$ cat src/rtl/mem_pkg.sv
// Shared encodings for the MEM-stage data memory access unit.
package mem_pkg;

   localparam logic [1:0] SZ_BYTE = 2'b00;
   localparam logic [1:0] SZ_HALF = 2'b01;
   localparam logic [1:0] SZ_WORD = 2'b10;

   typedef enum logic [1:0] {
      ST_IDLE = 2'b00,
      ST_BUSY = 2'b01,
      ST_DONE = 2'b10
   } state_t;

endpackage

$ cat src/rtl/load_formatter.sv
// Selects the addressed byte/halfword lane of a read word and zero- or
// sign-extends it to 32 bits; words pass through unchanged.
module load_formatter
   import mem_pkg::*;
(
   input  logic [31:0] rdata,
   input  logic [1:0]  lane,
   input  logic [1:0]  size,
   input  logic        is_signed,
   output logic [31:0] data
);

   logic [7:0]  byte_sel;
   logic [15:0] half_sel;

   always_comb begin
      byte_sel = rdata[7:0];
      case (lane)
         2'd0:    byte_sel = rdata[7:0];
         2'd1:    byte_sel = rdata[15:8];
         2'd2:    byte_sel = rdata[23:16];
         default: byte_sel = rdata[31:24];
      endcase
      half_sel = lane[1] ? rdata[31:16] : rdata[15:0];

      // Size 2'b11 is treated as a word access.
      case (size)
         SZ_BYTE: data = {{24{is_signed & byte_sel[7]}}, byte_sel};
         SZ_HALF: data = {{16{is_signed & half_sel[15]}}, half_sel};
         default: data = rdata;
      endcase
   end

endmodule

$ cat src/rtl/mem_access_unit.sv
// MEM-stage data memory access unit: turns load/store requests into a
// req/ack bus transaction, formats load data and stalls the pipeline meanwhile.
module mem_access_unit
   import mem_pkg::*;
#(
   parameter int TIMEOUT = 255
) (
   input  logic        CLK,
   input  logic        RST,
   input  logic        MemRead,
   input  logic        MemWrite,
   input  logic [1:0]  MemSize,
   input  logic        MemSigned,
   input  logic [31:0] ALUOut,
   input  logic [31:0] WriteData,
   output logic [31:0] ReadData,
   output logic        Stall,
   output logic        AddrErr,
   output logic        BusErr,
   output logic        mem_req,
   output logic        mem_we,
   output logic [29:0] mem_addr,
   output logic [3:0]  mem_be,
   output logic [31:0] mem_wdata,
   input  logic        mem_ack,
   input  logic [31:0] mem_rdata
);

   localparam logic [7:0] TO_LAST = 8'(TIMEOUT - 1);
   localparam bit         TO_EN   = (TIMEOUT != 0);

   state_t      state;
   logic [7:0]  wait_cnt;
   logic [1:0]  lane_q;
   logic [1:0]  size_q;
   logic        signed_q;
   logic        access;
   logic        misaligned;
   logic [3:0]  be_next;
   logic [31:0] wdata_next;
   logic [31:0] fmt_data;
   logic        timeout_hit;

   assign access      = MemRead | MemWrite;
   assign misaligned  = ((MemSize == SZ_HALF) && ALUOut[0]) ||
                        (MemSize[1] && (ALUOut[1:0] != 2'b00));
   assign timeout_hit = TO_EN && (wait_cnt == TO_LAST);

   // Stall and AddrErr must react in the same cycle the request shows up.
   assign Stall   = !RST && ((state == ST_BUSY) ||
                             ((state == ST_IDLE) && access && !misaligned));
   assign AddrErr = !RST && (state == ST_IDLE) && access && misaligned;

   always_comb begin
      case (MemSize)
         SZ_BYTE: begin
            be_next    = 4'b0001 << ALUOut[1:0];
            wdata_next = {4{WriteData[7:0]}};
         end
         SZ_HALF: begin
            be_next    = 4'b0011 << ALUOut[1:0];
            wdata_next = {2{WriteData[15:0]}};
         end
         default: begin
            be_next    = 4'b1111;
            wdata_next = WriteData;
         end
      endcase
   end

   load_formatter u_fmt (
      .rdata     (mem_rdata),
      .lane      (lane_q),
      .size      (size_q),
      .is_signed (signed_q),
      .data      (fmt_data)
   );

   always_ff @(posedge CLK) begin
      if (RST) begin
         state     <= ST_IDLE;
         ReadData  <= 32'd0;
         BusErr    <= 1'b0;
         mem_req   <= 1'b0;
         mem_we    <= 1'b0;
         mem_addr  <= 30'd0;
         mem_be    <= 4'd0;
         mem_wdata <= 32'd0;
         wait_cnt  <= 8'd0;
         lane_q    <= 2'd0;
         size_q    <= 2'd0;
         signed_q  <= 1'b0;
      end else begin
         BusErr <= 1'b0;
         case (state)
            ST_IDLE: begin
               if (access && !misaligned) begin
                  mem_req   <= 1'b1;
                  mem_we    <= MemWrite;
                  mem_addr  <= ALUOut[31:2];
                  mem_be    <= be_next;
                  mem_wdata <= wdata_next;
                  lane_q    <= ALUOut[1:0];
                  size_q    <= MemSize;
                  signed_q  <= MemSigned;
                  wait_cnt  <= 8'd0;
                  state     <= ST_BUSY;
               end
            end
            ST_BUSY: begin
               if (mem_ack) begin
                  mem_req <= 1'b0;
                  if (!mem_we)
                     ReadData <= fmt_data;
                  state <= ST_DONE;
               end else if (timeout_hit) begin
                  mem_req  <= 1'b0;
                  BusErr   <= 1'b1;
                  ReadData <= 32'd0;
                  state    <= ST_DONE;
               end else if (wait_cnt != 8'hFF) begin
                  wait_cnt <= wait_cnt + 8'd1;
               end
            end
            ST_DONE: state <= ST_IDLE;
            default: state <= ST_IDLE;
         endcase
      end
   end

endmodule

$ cat config.mk
export PLATFORM = ihp-sg13g2
export DESIGN_NAME = mem_access_unit
export DESIGN_NICKNAME = d
export VERILOG_FILES = /design/src/rtl/mem_pkg.sv /design/src/rtl/load_formatter.sv /design/src/rtl/mem_access_unit.sv
export SDC_FILE = /design/constraint.sdc
export NUM_CORES = 1
export LEC_CHECK = 0
export BUFFER_PORTS_ARGS = -buffer_cell sg13g2_buf_1
export CORE_ASPECT_RATIO = 1.4
export CORE_UTILIZATION = 45
export CTS_CLUSTER_SIZE = 8
export DETAILED_ROUTE_END_ITERATION = 6
export PLACE_DENSITY = 0.79
export SLEW_MARGIN = 20
export SYNTH_ARGS = -nofsm -noshare
export SYNTH_HDL_FRONTEND = slang
export SYNTH_SLANG_ARGS = --single-unit
$ cat constraint.sdc
create_clock -name CLK -period 1.2 [get_ports CLK]
set_input_delay 0 -clock CLK [delete_from_list [all_inputs] [get_ports CLK]]
set_output_delay 0 -clock CLK [all_outputs]
set_load 0.01 [all_outputs]
$ cat ihp-sg13g2_excerpts/config.mk
# From ihp-sg13g2/config.mk (excerpt)
# The design's config.mk overrides what is set with ?=.
export DONT_USE_CELLS += \
sg13g2_lgcp_1 \
sg13g2_sighold \
sg13g2_slgcp_1 \
sg13g2_dfrbp_2
export CORE_MARGIN ?= 17.5
export PLACE_DENSITY ?= 0.65
export MIN_ROUTING_LAYER    ?= Metal2
export MAX_ROUTING_LAYER    ?= Metal5
$ cat ihp-sg13g2_excerpts/tech.lef
# From ihp-sg13g2/lef/sg13g2_tech.lef (excerpt)
LAYER Metal2
  TYPE ROUTING ;
  DIRECTION VERTICAL ;
  PITCH 0.48 ;
  WIDTH 0.20 ;
END Metal2
LAYER Metal3
  TYPE ROUTING ;
  DIRECTION HORIZONTAL ;
  PITCH 0.42 ;
  WIDTH 0.20 ;
END Metal3
LAYER Metal4
  TYPE ROUTING ;
  DIRECTION VERTICAL ;
  PITCH 0.48 ;
  WIDTH 0.20 ;
END Metal4
LAYER Metal5
  TYPE ROUTING ;
  DIRECTION HORIZONTAL ;
  PITCH 0.42 ;
  WIDTH 0.20 ;
END Metal5
# From ihp-sg13g2/lef/sg13g2_stdcell.lef (excerpt)
SITE CoreSite
  CLASS CORE ;
  SIZE 0.48 BY 3.78 ;
END CoreSite
$ cat ihp-sg13g2_excerpts/setRC.tcl
# From ihp-sg13g2/setRC.tcl (excerpt)
# kohm/um and pF/um, for estimates until the routed wires are extracted.
set_layer_rc -layer Metal2 -resistance 2.53519E-03 -capacitance 1.69121E-04
set_layer_rc -layer Metal3 -resistance 1.54329E-03 -capacitance 1.82832E-04
set_layer_rc -layer Metal4 -resistance 6.31424E-04 -capacitance 1.66454E-04
set_layer_rc -layer Metal5 -resistance 6.84051E-04 -capacitance 8.57431E-05
set_wire_rc -signal -resistance 2.07259E-03 -capacitance 1.73072E-04
set_wire_rc -clock -resistance 2.48603E-03 -capacitance 1.44812E-04
$ cat ihp-sg13g2_excerpts/cells.lib
/* Excerpt of the cell library that the flow read, with its values unchanged. It holds, for a
   selection of cell families, the type with the most total area after synthesis. It also covers
   part of the worst setup path after layout. Some of that path's arcs have their delay table, with
   only the index points near the path's slews and loads. The other tables are samples, cut to their
   first index points. Everything else is left out. */
/* ihp-sg13g2/lib/sg13g2_stdcell_typ_1p20V_25C.lib */
library (sg13g2_stdcell_typ_1p20V_25C) {
  delay_model : table_lookup;
  capacitive_load_unit (1,pf);
  leakage_power_unit : "1pW";
  time_unit : "1ns";
  voltage_unit : "1V";
  nom_temperature : 25;
  nom_voltage : 1.2;
  operating_conditions (sg13g2_stdcell_typ_1p20V_25C) {
    process : 1;
    temperature : 25;
    voltage : 1.2;
  }
  power_lut_template (POWER_7x7ds1) {
    variable_1 : input_transition_time;
    variable_2 : total_output_net_capacitance;
  }
  lu_table_template (TIMING_DELAY_7x7ds1) {
    variable_1 : input_net_transition;
    variable_2 : total_output_net_capacitance;
  }
  power_lut_template (passive_POWER_7x1ds1) {
    variable_1 : input_transition_time;
  }
  cell (sg13g2_a21oi_1) {
    area : 9.072;
    cell_leakage_power : 114.477;
    pin (Y) {
      direction : "output";
      function : "!((A1*A2)+B1)";
      max_capacitance : 0.3;
      timing () {
        related_pin : "A2";
        timing_sense : negative_unate;
        timing_type : combinational;
        cell_rise (TIMING_DELAY_7x7ds1) {
          index_1 ("0.0186, 0.0966, 0.174");
          index_2 ("0.001, 0.0234, 0.039");
          values ( \
            "0.0549455, 0.186451, 0.276798", \
            "0.0831245, 0.219637, 0.310125", \
            "0.100136, 0.247476, 0.338835" \
          );
        }
      }
    }
    pin (A1) {
      direction : "input";
      capacitance : 0.00301392;
      rise_capacitance : 0.00298592;
      fall_capacitance : 0.00304192;
    }
    pin (A2) {
      direction : "input";
      capacitance : 0.00304949;
      rise_capacitance : 0.00309582;
      fall_capacitance : 0.00300316;
    }
    pin (B1) {
      direction : "input";
      capacitance : 0.00287829;
      rise_capacitance : 0.0029488;
      fall_capacitance : 0.00280779;
    }
  }
  cell (sg13g2_buf_1) {
    area : 7.2576;
    pin (X) {
      direction : "output";
      function : "A";
      max_capacitance : 0.3;
      timing () {
        related_pin : "A";
        timing_sense : positive_unate;
        timing_type : combinational;
        cell_rise (TIMING_DELAY_7x7ds1) {
          index_1 ("0.0186, 0.0966, 0.174, 0.3294");
          index_2 ("0.0234, 0.039, 0.0648");
          values ( \
            "0.115315, 0.158891, 0.230819", \
            "0.149228, 0.192875, 0.26469", \
            "0.170779, 0.214343, 0.286279", \
            "0.202704, 0.246186, 0.317797" \
          );
        }
      }
    }
    pin (A) {
      direction : "input";
      capacitance : 0.00226339;
      rise_capacitance : 0.00229273;
      fall_capacitance : 0.00223405;
    }
  }
  cell (sg13g2_dfrbpq_1) {
    area : 48.9888;
    cell_leakage_power : 510.516;
    pin (Q) {
      direction : "output";
      function : "IQ";
      max_capacitance : 0.3;
    }
    pin (CLK) {
      direction : "input";
      capacitance : 0.00276968;
      rise_capacitance : 0.00296935;
      fall_capacitance : 0.00253673;
      internal_power () {
        rise_power (passive_POWER_7x1ds1) {
          index_1 ("0.0186, 0.0966");
          values ( \
            "0.0110468, 0.0106605" \
          );
        }
      }
    }
    pin (D) {
      direction : "input";
      capacitance : 0.00141962;
      rise_capacitance : 0.00140953;
      fall_capacitance : 0.00142972;
    }
    pin (RESET_B) {
      direction : "input";
      capacitance : 0.00508666;
      rise_capacitance : 0.00509659;
      fall_capacitance : 0.00507838;
    }
    ff (IQ,IQN) {
      clear : "RESET_B'";
      clocked_on : "CLK";
      next_state : "D";
    }
  }
  cell (sg13g2_dlygate4sd3_1) {
    area : 16.3296;
    pin (X) {
      direction : "output";
      function : "A";
      max_capacitance : 0.3;
      timing () {
        related_pin : "A";
        timing_sense : positive_unate;
        timing_type : combinational;
        cell_fall (TIMING_DELAY_7x7ds1) {
          index_1 ("0.0186, 0.0966");
          index_2 ("0.001, 0.0234, 0.039");
          values ( \
            "0.35893, 0.437052, 0.476526", \
            "0.402075, 0.480173, 0.51913" \
          );
        }
      }
    }
    pin (A) {
      direction : "input";
      capacitance : 0.00150175;
      rise_capacitance : 0.00148316;
      fall_capacitance : 0.00152035;
    }
  }
  cell (sg13g2_nand2_2) {
    area : 10.8864;
    cell_leakage_power : 160.595;
    pin (Y) {
      direction : "output";
      function : "!(A*B)";
      max_capacitance : 0.6;
      timing () {
        related_pin : "B";
        timing_sense : negative_unate;
        timing_type : combinational;
        cell_rise (TIMING_DELAY_7x7ds1) {
          index_1 ("0.0186, 0.0966, 0.174");
          index_2 ("0.001, 0.0468");
          values ( \
            "0.0246127, 0.0903247", \
            "0.0487727, 0.133504", \
            "0.0611994, 0.168046" \
          );
        }
      }
      internal_power () {
        related_pin : "B";
        rise_power (POWER_7x7ds1) {
          index_1 ("0.0186, 0.0966, 0.174");
          index_2 ("0.001, 0.0468");
          values ( \
            "0.0038376, 0.00416932", \
            "0.00355756, 0.00389618", \
            "0.00382455, 0.003821" \
          );
        }
      }
    }
    pin (A) {
      direction : "input";
      capacitance : 0.00559162;
      rise_capacitance : 0.00568422;
      fall_capacitance : 0.00549903;
    }
    pin (B) {
      direction : "input";
      capacitance : 0.00571313;
      rise_capacitance : 0.00595231;
      fall_capacitance : 0.00547395;
    }
  }
  cell (sg13g2_nor3_2) {
    area : 16.3296;
    pin (Y) {
      direction : "output";
      function : "!(A+B+C)";
      max_capacitance : 0.6;
      timing () {
        related_pin : "C";
        timing_sense : negative_unate;
        timing_type : combinational;
        cell_fall (TIMING_DELAY_7x7ds1) {
          index_1 ("0.0966, 0.174");
          index_2 ("0.001, 0.0468");
          values ( \
            "0.0433905, 0.121461", \
            "0.0543906, 0.156197" \
          );
        }
      }
    }
    pin (A) {
      direction : "input";
      capacitance : 0.00575969;
      rise_capacitance : 0.00569391;
      fall_capacitance : 0.00582547;
    }
    pin (B) {
      direction : "input";
      capacitance : 0.0057518;
      rise_capacitance : 0.00575015;
      fall_capacitance : 0.00575344;
    }
    pin (C) {
      direction : "input";
      capacitance : 0.00557185;
      rise_capacitance : 0.00574315;
      fall_capacitance : 0.00540054;
    }
  }
}
* Word level (Yosys, flattened, before mapping)
Cells that the tools add are included.
** Operators by class
- Reductions and logical operators :: 26
- Equal/unequal tests :: 13
- Muxes and demuxes :: 22
- Add/subtract/negate cells :: 1
- Shifts and indexed selects :: 2
- Bitwise operators :: 4
** Operators with widths (number)
- 32-bit case mux with 2 select lines :: 2
- 32-bit 2-to-1 mux :: 3
- 8-bit 2-to-1 mux :: 4
- 8-bit case mux with 3 select lines :: 1
- 16-bit 2-to-1 mux :: 1
- 8-bit case mux with 2 select lines :: 1
- 1-bit logical AND :: 9
- 8-bit by 1-bit adder with 8-bit output, second input constant :: 1
- 2-bit by 1-bit == test with 1-bit output, second input constant :: 4
- 8-bit == test, second input constant :: 1
- 2-bit logical NOT :: 4
- 8-bit != test, second input constant :: 1
- 4-bit case mux with 2 select lines :: 1
- 2-bit 2-to-1 mux :: 3
- 2-bit != test, second input constant :: 3
- 3-bit AND reduction :: 2
- 2-bit nonzero test :: 3
- 5-bit AND reduction :: 1
- 1-bit 2-to-1 mux :: 4
- 2-bit by 1-bit != test with 1-bit output, second input constant :: 2
- 2-bit case mux with 2 select lines :: 1
- 2-bit AND reduction :: 2
- 1-bit by 2-bit << shifter with 4-bit output, first input constant :: 1
- 2-bit by 2-bit << shifter with 4-bit output, first input constant :: 1
- 9 further kinds :: 12
** Word-level totals
- Bits of input ports :: 104
- Register bits after elaboration :: 116

* Longest topological paths before layout
- Depth after elaboration :: 7
- Gate-level depth with buffers :: 10
- Depth with buffers taken out :: 5

* Modules after synthesis
From an unflattened synthesis, not the netlist that was laid out.
** Second synthesis, totals
- Cell total of the unflattened synthesis :: 697
- Area total of the unflattened synthesis :: 10960.7 µm²
** Modules (own cells, without submodules)
- mem_access_unit :: sequential area each 5682.7 µm², area an instance 9674.9 µm², cells each 571, times used 1
- load_formatter :: sequential area each 0.0 µm², area an instance 1285.8 µm², cells each 126, times used 1

* Worst setup path before layout
OpenSTA, ideal clock, no wires.
- Path type :: reg2reg
- From :: reg state[1]
- To :: reg size_q[0]
- Path slack :: 0.204 ns
- Clock period less this slack :: 0.996 ns
- Buffers on the path :: 4
- Arrival time :: 0.868 ns
- Data required time :: 1.072 ns
- Stages on the path, launching flop included :: 9
- Path through :: dfrbpq_1 > buf_8 > nor3_2 > and2_1 > buf_8 > buf_16 > buf_16 > nand2_2 > a21oi_2
** On the way
- Word-level cells in the longest chain between the ends :: 2
** RTL lines
- start: declaration :: line mem_access_unit.sv:32 : state_t state;
- start signal: assignment :: line mem_access_unit.sv:81 : state <= ST_IDLE;
- start signal: assignment :: line mem_access_unit.sv:107 : state <= ST_BUSY;
- start signal: assignment :: line mem_access_unit.sv:115 : state <= ST_DONE;
- 2-bit logical NOT :: line mem_access_unit.sv:95 : case (state)
- 2-bit AND reduction (no line)
- end signal: assignment :: line mem_access_unit.sv:104 : size_q <= MemSize;
- end: declaration :: line mem_access_unit.sv:35 : logic [1:0] size_q;
No other way between the ends.
A chain may end at the register's enable or synchronous reset.

* Worst setup path after layout
- From :: in MemWrite
- To :: reg mem_addr[1]
** On the way
- Word-level cells in the longest chain between the ends :: 3
** RTL lines
- start: declaration :: line mem_access_unit.sv:11 : input logic MemWrite,
- 1-bit OR :: line mem_access_unit.sv:44 : assign access = MemRead | MemWrite;
- 1-bit logical AND :: line mem_access_unit.sv:97 : if (access && !misaligned) begin
- 2-bit AND reduction (no line)
- end signal: assignment :: line mem_access_unit.sv:100 : mem_addr <= ALUOut[31:2];
- end: declaration :: line mem_access_unit.sv:22 : output logic [29:0] mem_addr,
No other way between the ends.

* Cells and area after synthesis, for the excerpt's cell types
** Instances and area
- dfrbpq_1 :: number 116, total area 5682.7 µm²
- nand2_2 :: number 61, total area 664.1 µm²
- a21oi_1 :: number 63, total area 571.5 µm²
- buf_1 :: number 17, total area 123.4 µm²
- nor3_2 :: number 2, total area 32.7 µm²
- other types (34) :: number 412, total area 4365.4 µm²
- total :: number 671, total area 11439.7 µm²

* Cell delays on the worst setup path of the routed design
Extracted parasitics: loads include the wires, and delays are computed at the effective capacitance, not at the whole load.
** Start of the path
- Path type :: in2reg
- Arrival at the input port :: 0.0000 ns
** Arcs
- dlygate4sd3_1 :: timing arc A->X, edge in and out fall->fall, input wire delay 0.0001 ns, slew at the input 0.0002 ns, load 0.0121 pF, arc delay 0.3874 ns, output arrival 0.3875 ns
- buf_1 :: timing arc A->X, edge in and out fall->fall, input wire delay 0.0002 ns, slew at the input 0.0642 ns, load 0.0125 pF, arc delay 0.1006 ns, output arrival 0.4883 ns
- nor2_1 :: timing arc A->Y, edge in and out fall->rise, input wire delay 0.0001 ns, slew at the input 0.0481 ns, load 0.0185 pF, arc delay 0.1554 ns, output arrival 0.6438 ns
- nor3_2 :: timing arc C->Y, edge in and out rise->fall, input wire delay 0.0002 ns, slew at the input 0.1679 ns, load 0.0149 pF, arc delay 0.0837 ns, output arrival 0.7277 ns
- nand2_2 :: timing arc B->Y, edge in and out fall->rise, input wire delay 0.0002 ns, slew at the input 0.0567 ns, load 0.0150 pF, arc delay 0.0592 ns, output arrival 0.7872 ns
- buf_1 :: timing arc A->X, edge in and out rise->rise, input wire delay 0.0002 ns, slew at the input 0.0484 ns, load 0.0389 pF, arc delay 0.1710 ns, output arrival 0.9584 ns
- buf_1 :: timing arc A->X, edge in and out rise->rise, input wire delay 0.0010 ns, slew at the input 0.1636 ns, load 0.0392 pF, arc delay 0.2115 ns, output arrival 1.1708 ns
- nand2_1 :: timing arc B->Y, edge in and out rise->fall, input wire delay 0.0004 ns, slew at the input 0.1654 ns, load 0.0044 pF, arc delay 0.0909 ns, output arrival 1.2621 ns
- a21oi_1 :: timing arc A2->Y, edge in and out fall->rise, input wire delay 0.0000 ns, slew at the input 0.0532 ns, load 0.0042 pF, arc delay 0.0862 ns, output arrival 1.3483 ns
** End of the path
- Arrival time :: 1.3484 ns
- Data required time :: 1.4262 ns
- Path slack :: 0.0778 ns

==> results.sh <==
export IMPL_metal2Wirelength_um=17000
export IMPL_start_util=0.460
export IMPL_taps=0
export IMPL_finalWirelength_um=30700
export IMPL_setup_violations=0
export IMPL_period_minus_slack_ps=1120
export IMPL_synth_cell_area_um2=11400
export IMPL_holdCritPathClass="primary input to flip-flop"
export IMPL_gp_congestion=0.550
export IMPL_layout_nets=1282
export IMPL_diodes=0
export IMPL_cp_cell_sequence="dlygate4sd3_1, buf_1, nor2_1, nor3_2, nand2_2, buf_1, buf_1, nand2_1, a21oi_1"
export IMPL_drt_initial_drc_count=408
export IMPL_syn_inst=671
export IMPL_placementRows=49
export IMPL_fmax_ghz=0.891
export IMPL_cp_arrival_ps=1350
export IMPL_maxSlewViolCount=0
export IMPL_grt_pass1_wl_um=46800
export IMPL_ir_worst_vdd_mv=10.3
export IMPL_avgViaCountPerCell=5.45
export IMPL_route_metal4_wl_um=1500
export IMPL_ioPinCount=207
export IMPL_globalRouteTotalUtil=0.109
export IMPL_route_vias_total=6470
export IMPL_max_slew_margin_rel=0.870
export IMPL_drc_errors=0
export IMPL_wl_metal3_um=12200
export IMPL_cp_max_fo=8
export IMPL_rsz0062_at_grt="false"
export IMPL_finClkSkew_ps=6.53
export IMPL_path_buf_inv=4
export IMPL_period_share=0.935
export IMPL_htreeDepth=5
export IMPL_cap_violations=0
export IMPL_clock_sinks=116
export IMPL_die_height_um=224
export IMPL_synthToLayoutAreaGrowth_pct=48.2
export IMPL_fill_cells=1169
export IMPL_core_area_um2=24900
export IMPL_whs_ps=-1.06
export IMPL_dieArea_um2=38000
export IMPL_yosys_warnings=1
export IMPL_drtAntennaViolNets=0
export IMPL_grt_max_degree=17
export IMPL_drive_gt1_frac=0.151
export IMPL_numCtsBuffers=49
export IMPL_synth_yosys_seq_area_share=0.497
export IMPL_drv_fanout=1
export IMPL_tritoncts="built"
export IMPL_place_hpwl_um=21500
export IMPL_power_density_nw_per_um2=736
export IMPL_p_leak_uw=0.635
export IMPL_wire_per_inst_um=25.8
export IMPL_path_clk_slew_ps=20
export IMPL_io_buffers=206
export IMPL_worstMarginPinSlew_ps=327
export IMPL_setup_tns_ps=0
export IMPL_synth_area_per_cell_um2=17.0
export IMPL_violations="hold timing, fanout limit"
export IMPL_slowest_delay_ps=390
export IMPL_critPathRequiredTime_ps=1430
export IMPL_die_w_um=170
export IMPL_final_util=0.681
export IMPL_synth_seq_cells=116
export IMPL_grt_overflow=0
export IMPL_worstSetupPathType="primary input to flip-flop"
export IMPL_synth_cell_types=39
export IMPL_status="finished with violations"
export IMPL_grt_pass1_vias=6529
export IMPL_crit_family="buffers and inverters"
export IMPL_cpMostUsedCell="buf_1"
export IMPL_worst_path_max_delay_cell="dlygate4sd3_1"
export IMPL_antenna_found_initial=0
export IMPL_cp_start_kind="primary input"
export IMPL_first_pass_iters=4
export IMPL_clk_latency_ps=370
export IMPL_critical_path_endpoint_type="flip-flop"
export IMPL_hold_viol=1
export IMPL_clockBufferDepth=3
export IMPL_root_buffer="buf_8"
export IMPL_synth_ff_type="dfrbpq_1"
==> logic make-up (layout without fill, tap and decap cells) <==
group                  Yosys count  count (layout)  share of synthesized area
AND/OR/NAND/NOR                295             295                      0.229
AO/OA/AOI/OAI                  172             172                      0.158
flip-flops                     116             116                      0.497
buffers and inverters           66             468                     0.0798
multiplexers                    16              16                     0.0289
XOR/XNOR                         5               5                    0.00634
other                            1             116                   0.000634
==> state kept, by name, indices dropped and copies added (netlist names) <==
name	count
ReadData	32
mem_wdata	32
mem_addr	30
wait_cnt	8
mem_be	4
lane_q	2
size_q	2
state	2
BusErr	1
mem_req	1
mem_we	1
signed_q	1
==> layout by cell type (no fill, tap or decap), types with 2 or more instances in the layout <==
master	count
and4_1	2
inv_1	21
a21oi_2	32
xnor2_1	4
buf_16	16
nand2b_1	5
nor2_2	3
a221oi_1	7
nor4_2	2
buf_2	20
a22oi_1	2
dlygate4sd3_1	109
or2_1	3
tiehi	116
nor3_2	2
nor2_1	54
nand2_1	85
nor2b_1	21
nand3_1	6
a21o_1	10
nand2_2	61
mux2_1	14
dfrbpq_1	115
mux4_1	2
nor3_1	35
buf_8	34
buf_4	3
buf_1	264
o21ai_1	58
a21oi_1	63
and3_1	4
nand4_1	5
==> worst register-to-register path: stages (launching register included) <==
cell and delay, ps:
dfrbpq_1 220, nand3_1 190, or2_1 180, a22oi_1 150, o21ai_1 140, o21ai_1 120
==> report_power, final <==
group / internal [µW] / switching (µW)
sequential: 5530 / 89.9
combinational: 601 / 724
clock: 3970 / 1560
==> path summary, 6_finish.rpt <==
check | from | end | slack [ps] | cells after the start
min reg2reg | ReadData[30] | ReadData[30] | 280 | 2
max | MemWrite | mem_addr[1] | 80 | 9
max reg2reg | wait_cnt[2] | wait_cnt[7] | 80 | 5
min | ALUOut[0] | mem_be[0] | -1 | 4
==> metal layers <==
layer	global-route usage	share of wire
Metal2	0.295	0.55
Metal5	0	0
Metal4	0.00407	0.049
Metal3	0.151	0.40
==> final cells by class <==
class,instances,area (µm²),share of cell area
sequential,116,5680,0.335
multi-input combinational,488,4850,0.286
timing repair buffer,397,3940,0.233
clock buffer,49,1500,0.0887
tie,116,842,0.0497
clock inverter,12,65.3,0.00385
inverter,10,56.2,0.00332
==> per-stage QoR <==
step / power, µW / hold slack, ps / instances / instance area, µm² / setup WS [ps]
6_report: 12500 / -1.06 / 1188 / 16900 / 77.8
5_1_grt: 12900 / 18.8 / 1188 / 16900 / 3.78
4_1_cts: 12500 / 5.29 / 1185 / 16900 / 3.89
3_5_place_dp: 6700 / 169 / 1015 / 13500 / 61.2
3_3_place_gp: 6680 / 164 / 1015 / 13500 / 67.3
2_1_floorplan: 6400 / 99.2 / 786 / 12300 / 204
==> cell usage after synthesis (3+ instances only) <==
library cell,number,area [µm²]
a21o_1,10,127
a21oi_1,63,572
a21oi_2,32,464
a221oi_1,7,102
and3_1,4,50.8
buf_1,17,123
buf_16,4,181
buf_2,17,154
buf_4,3,43.5
buf_8,15,354
dfrbpq_1,116,5680
inv_1,9,49.0
mux2_1,14,254
nand2_1,85,617
nand2_2,61,664
nand2b_1,5,45.4
nand3_1,6,54.4
nand4_1,5,54.4
nor2_1,54,392
nor2_2,3,32.7
nor2b_1,21,191
nor3_1,35,318
o21ai_1,58,526
or2_1,3,27.2
xnor2_1,4,58.1
==> repair_timing <==
action                                  CTS  global route
gates resized for setup                   0            10
setup buffers                             0             3
endpoints found under the setup margin    0            35
endpoints found under the hold margin   100             0
hold buffers                            109             0
Power figures use the tool's default switching activity.
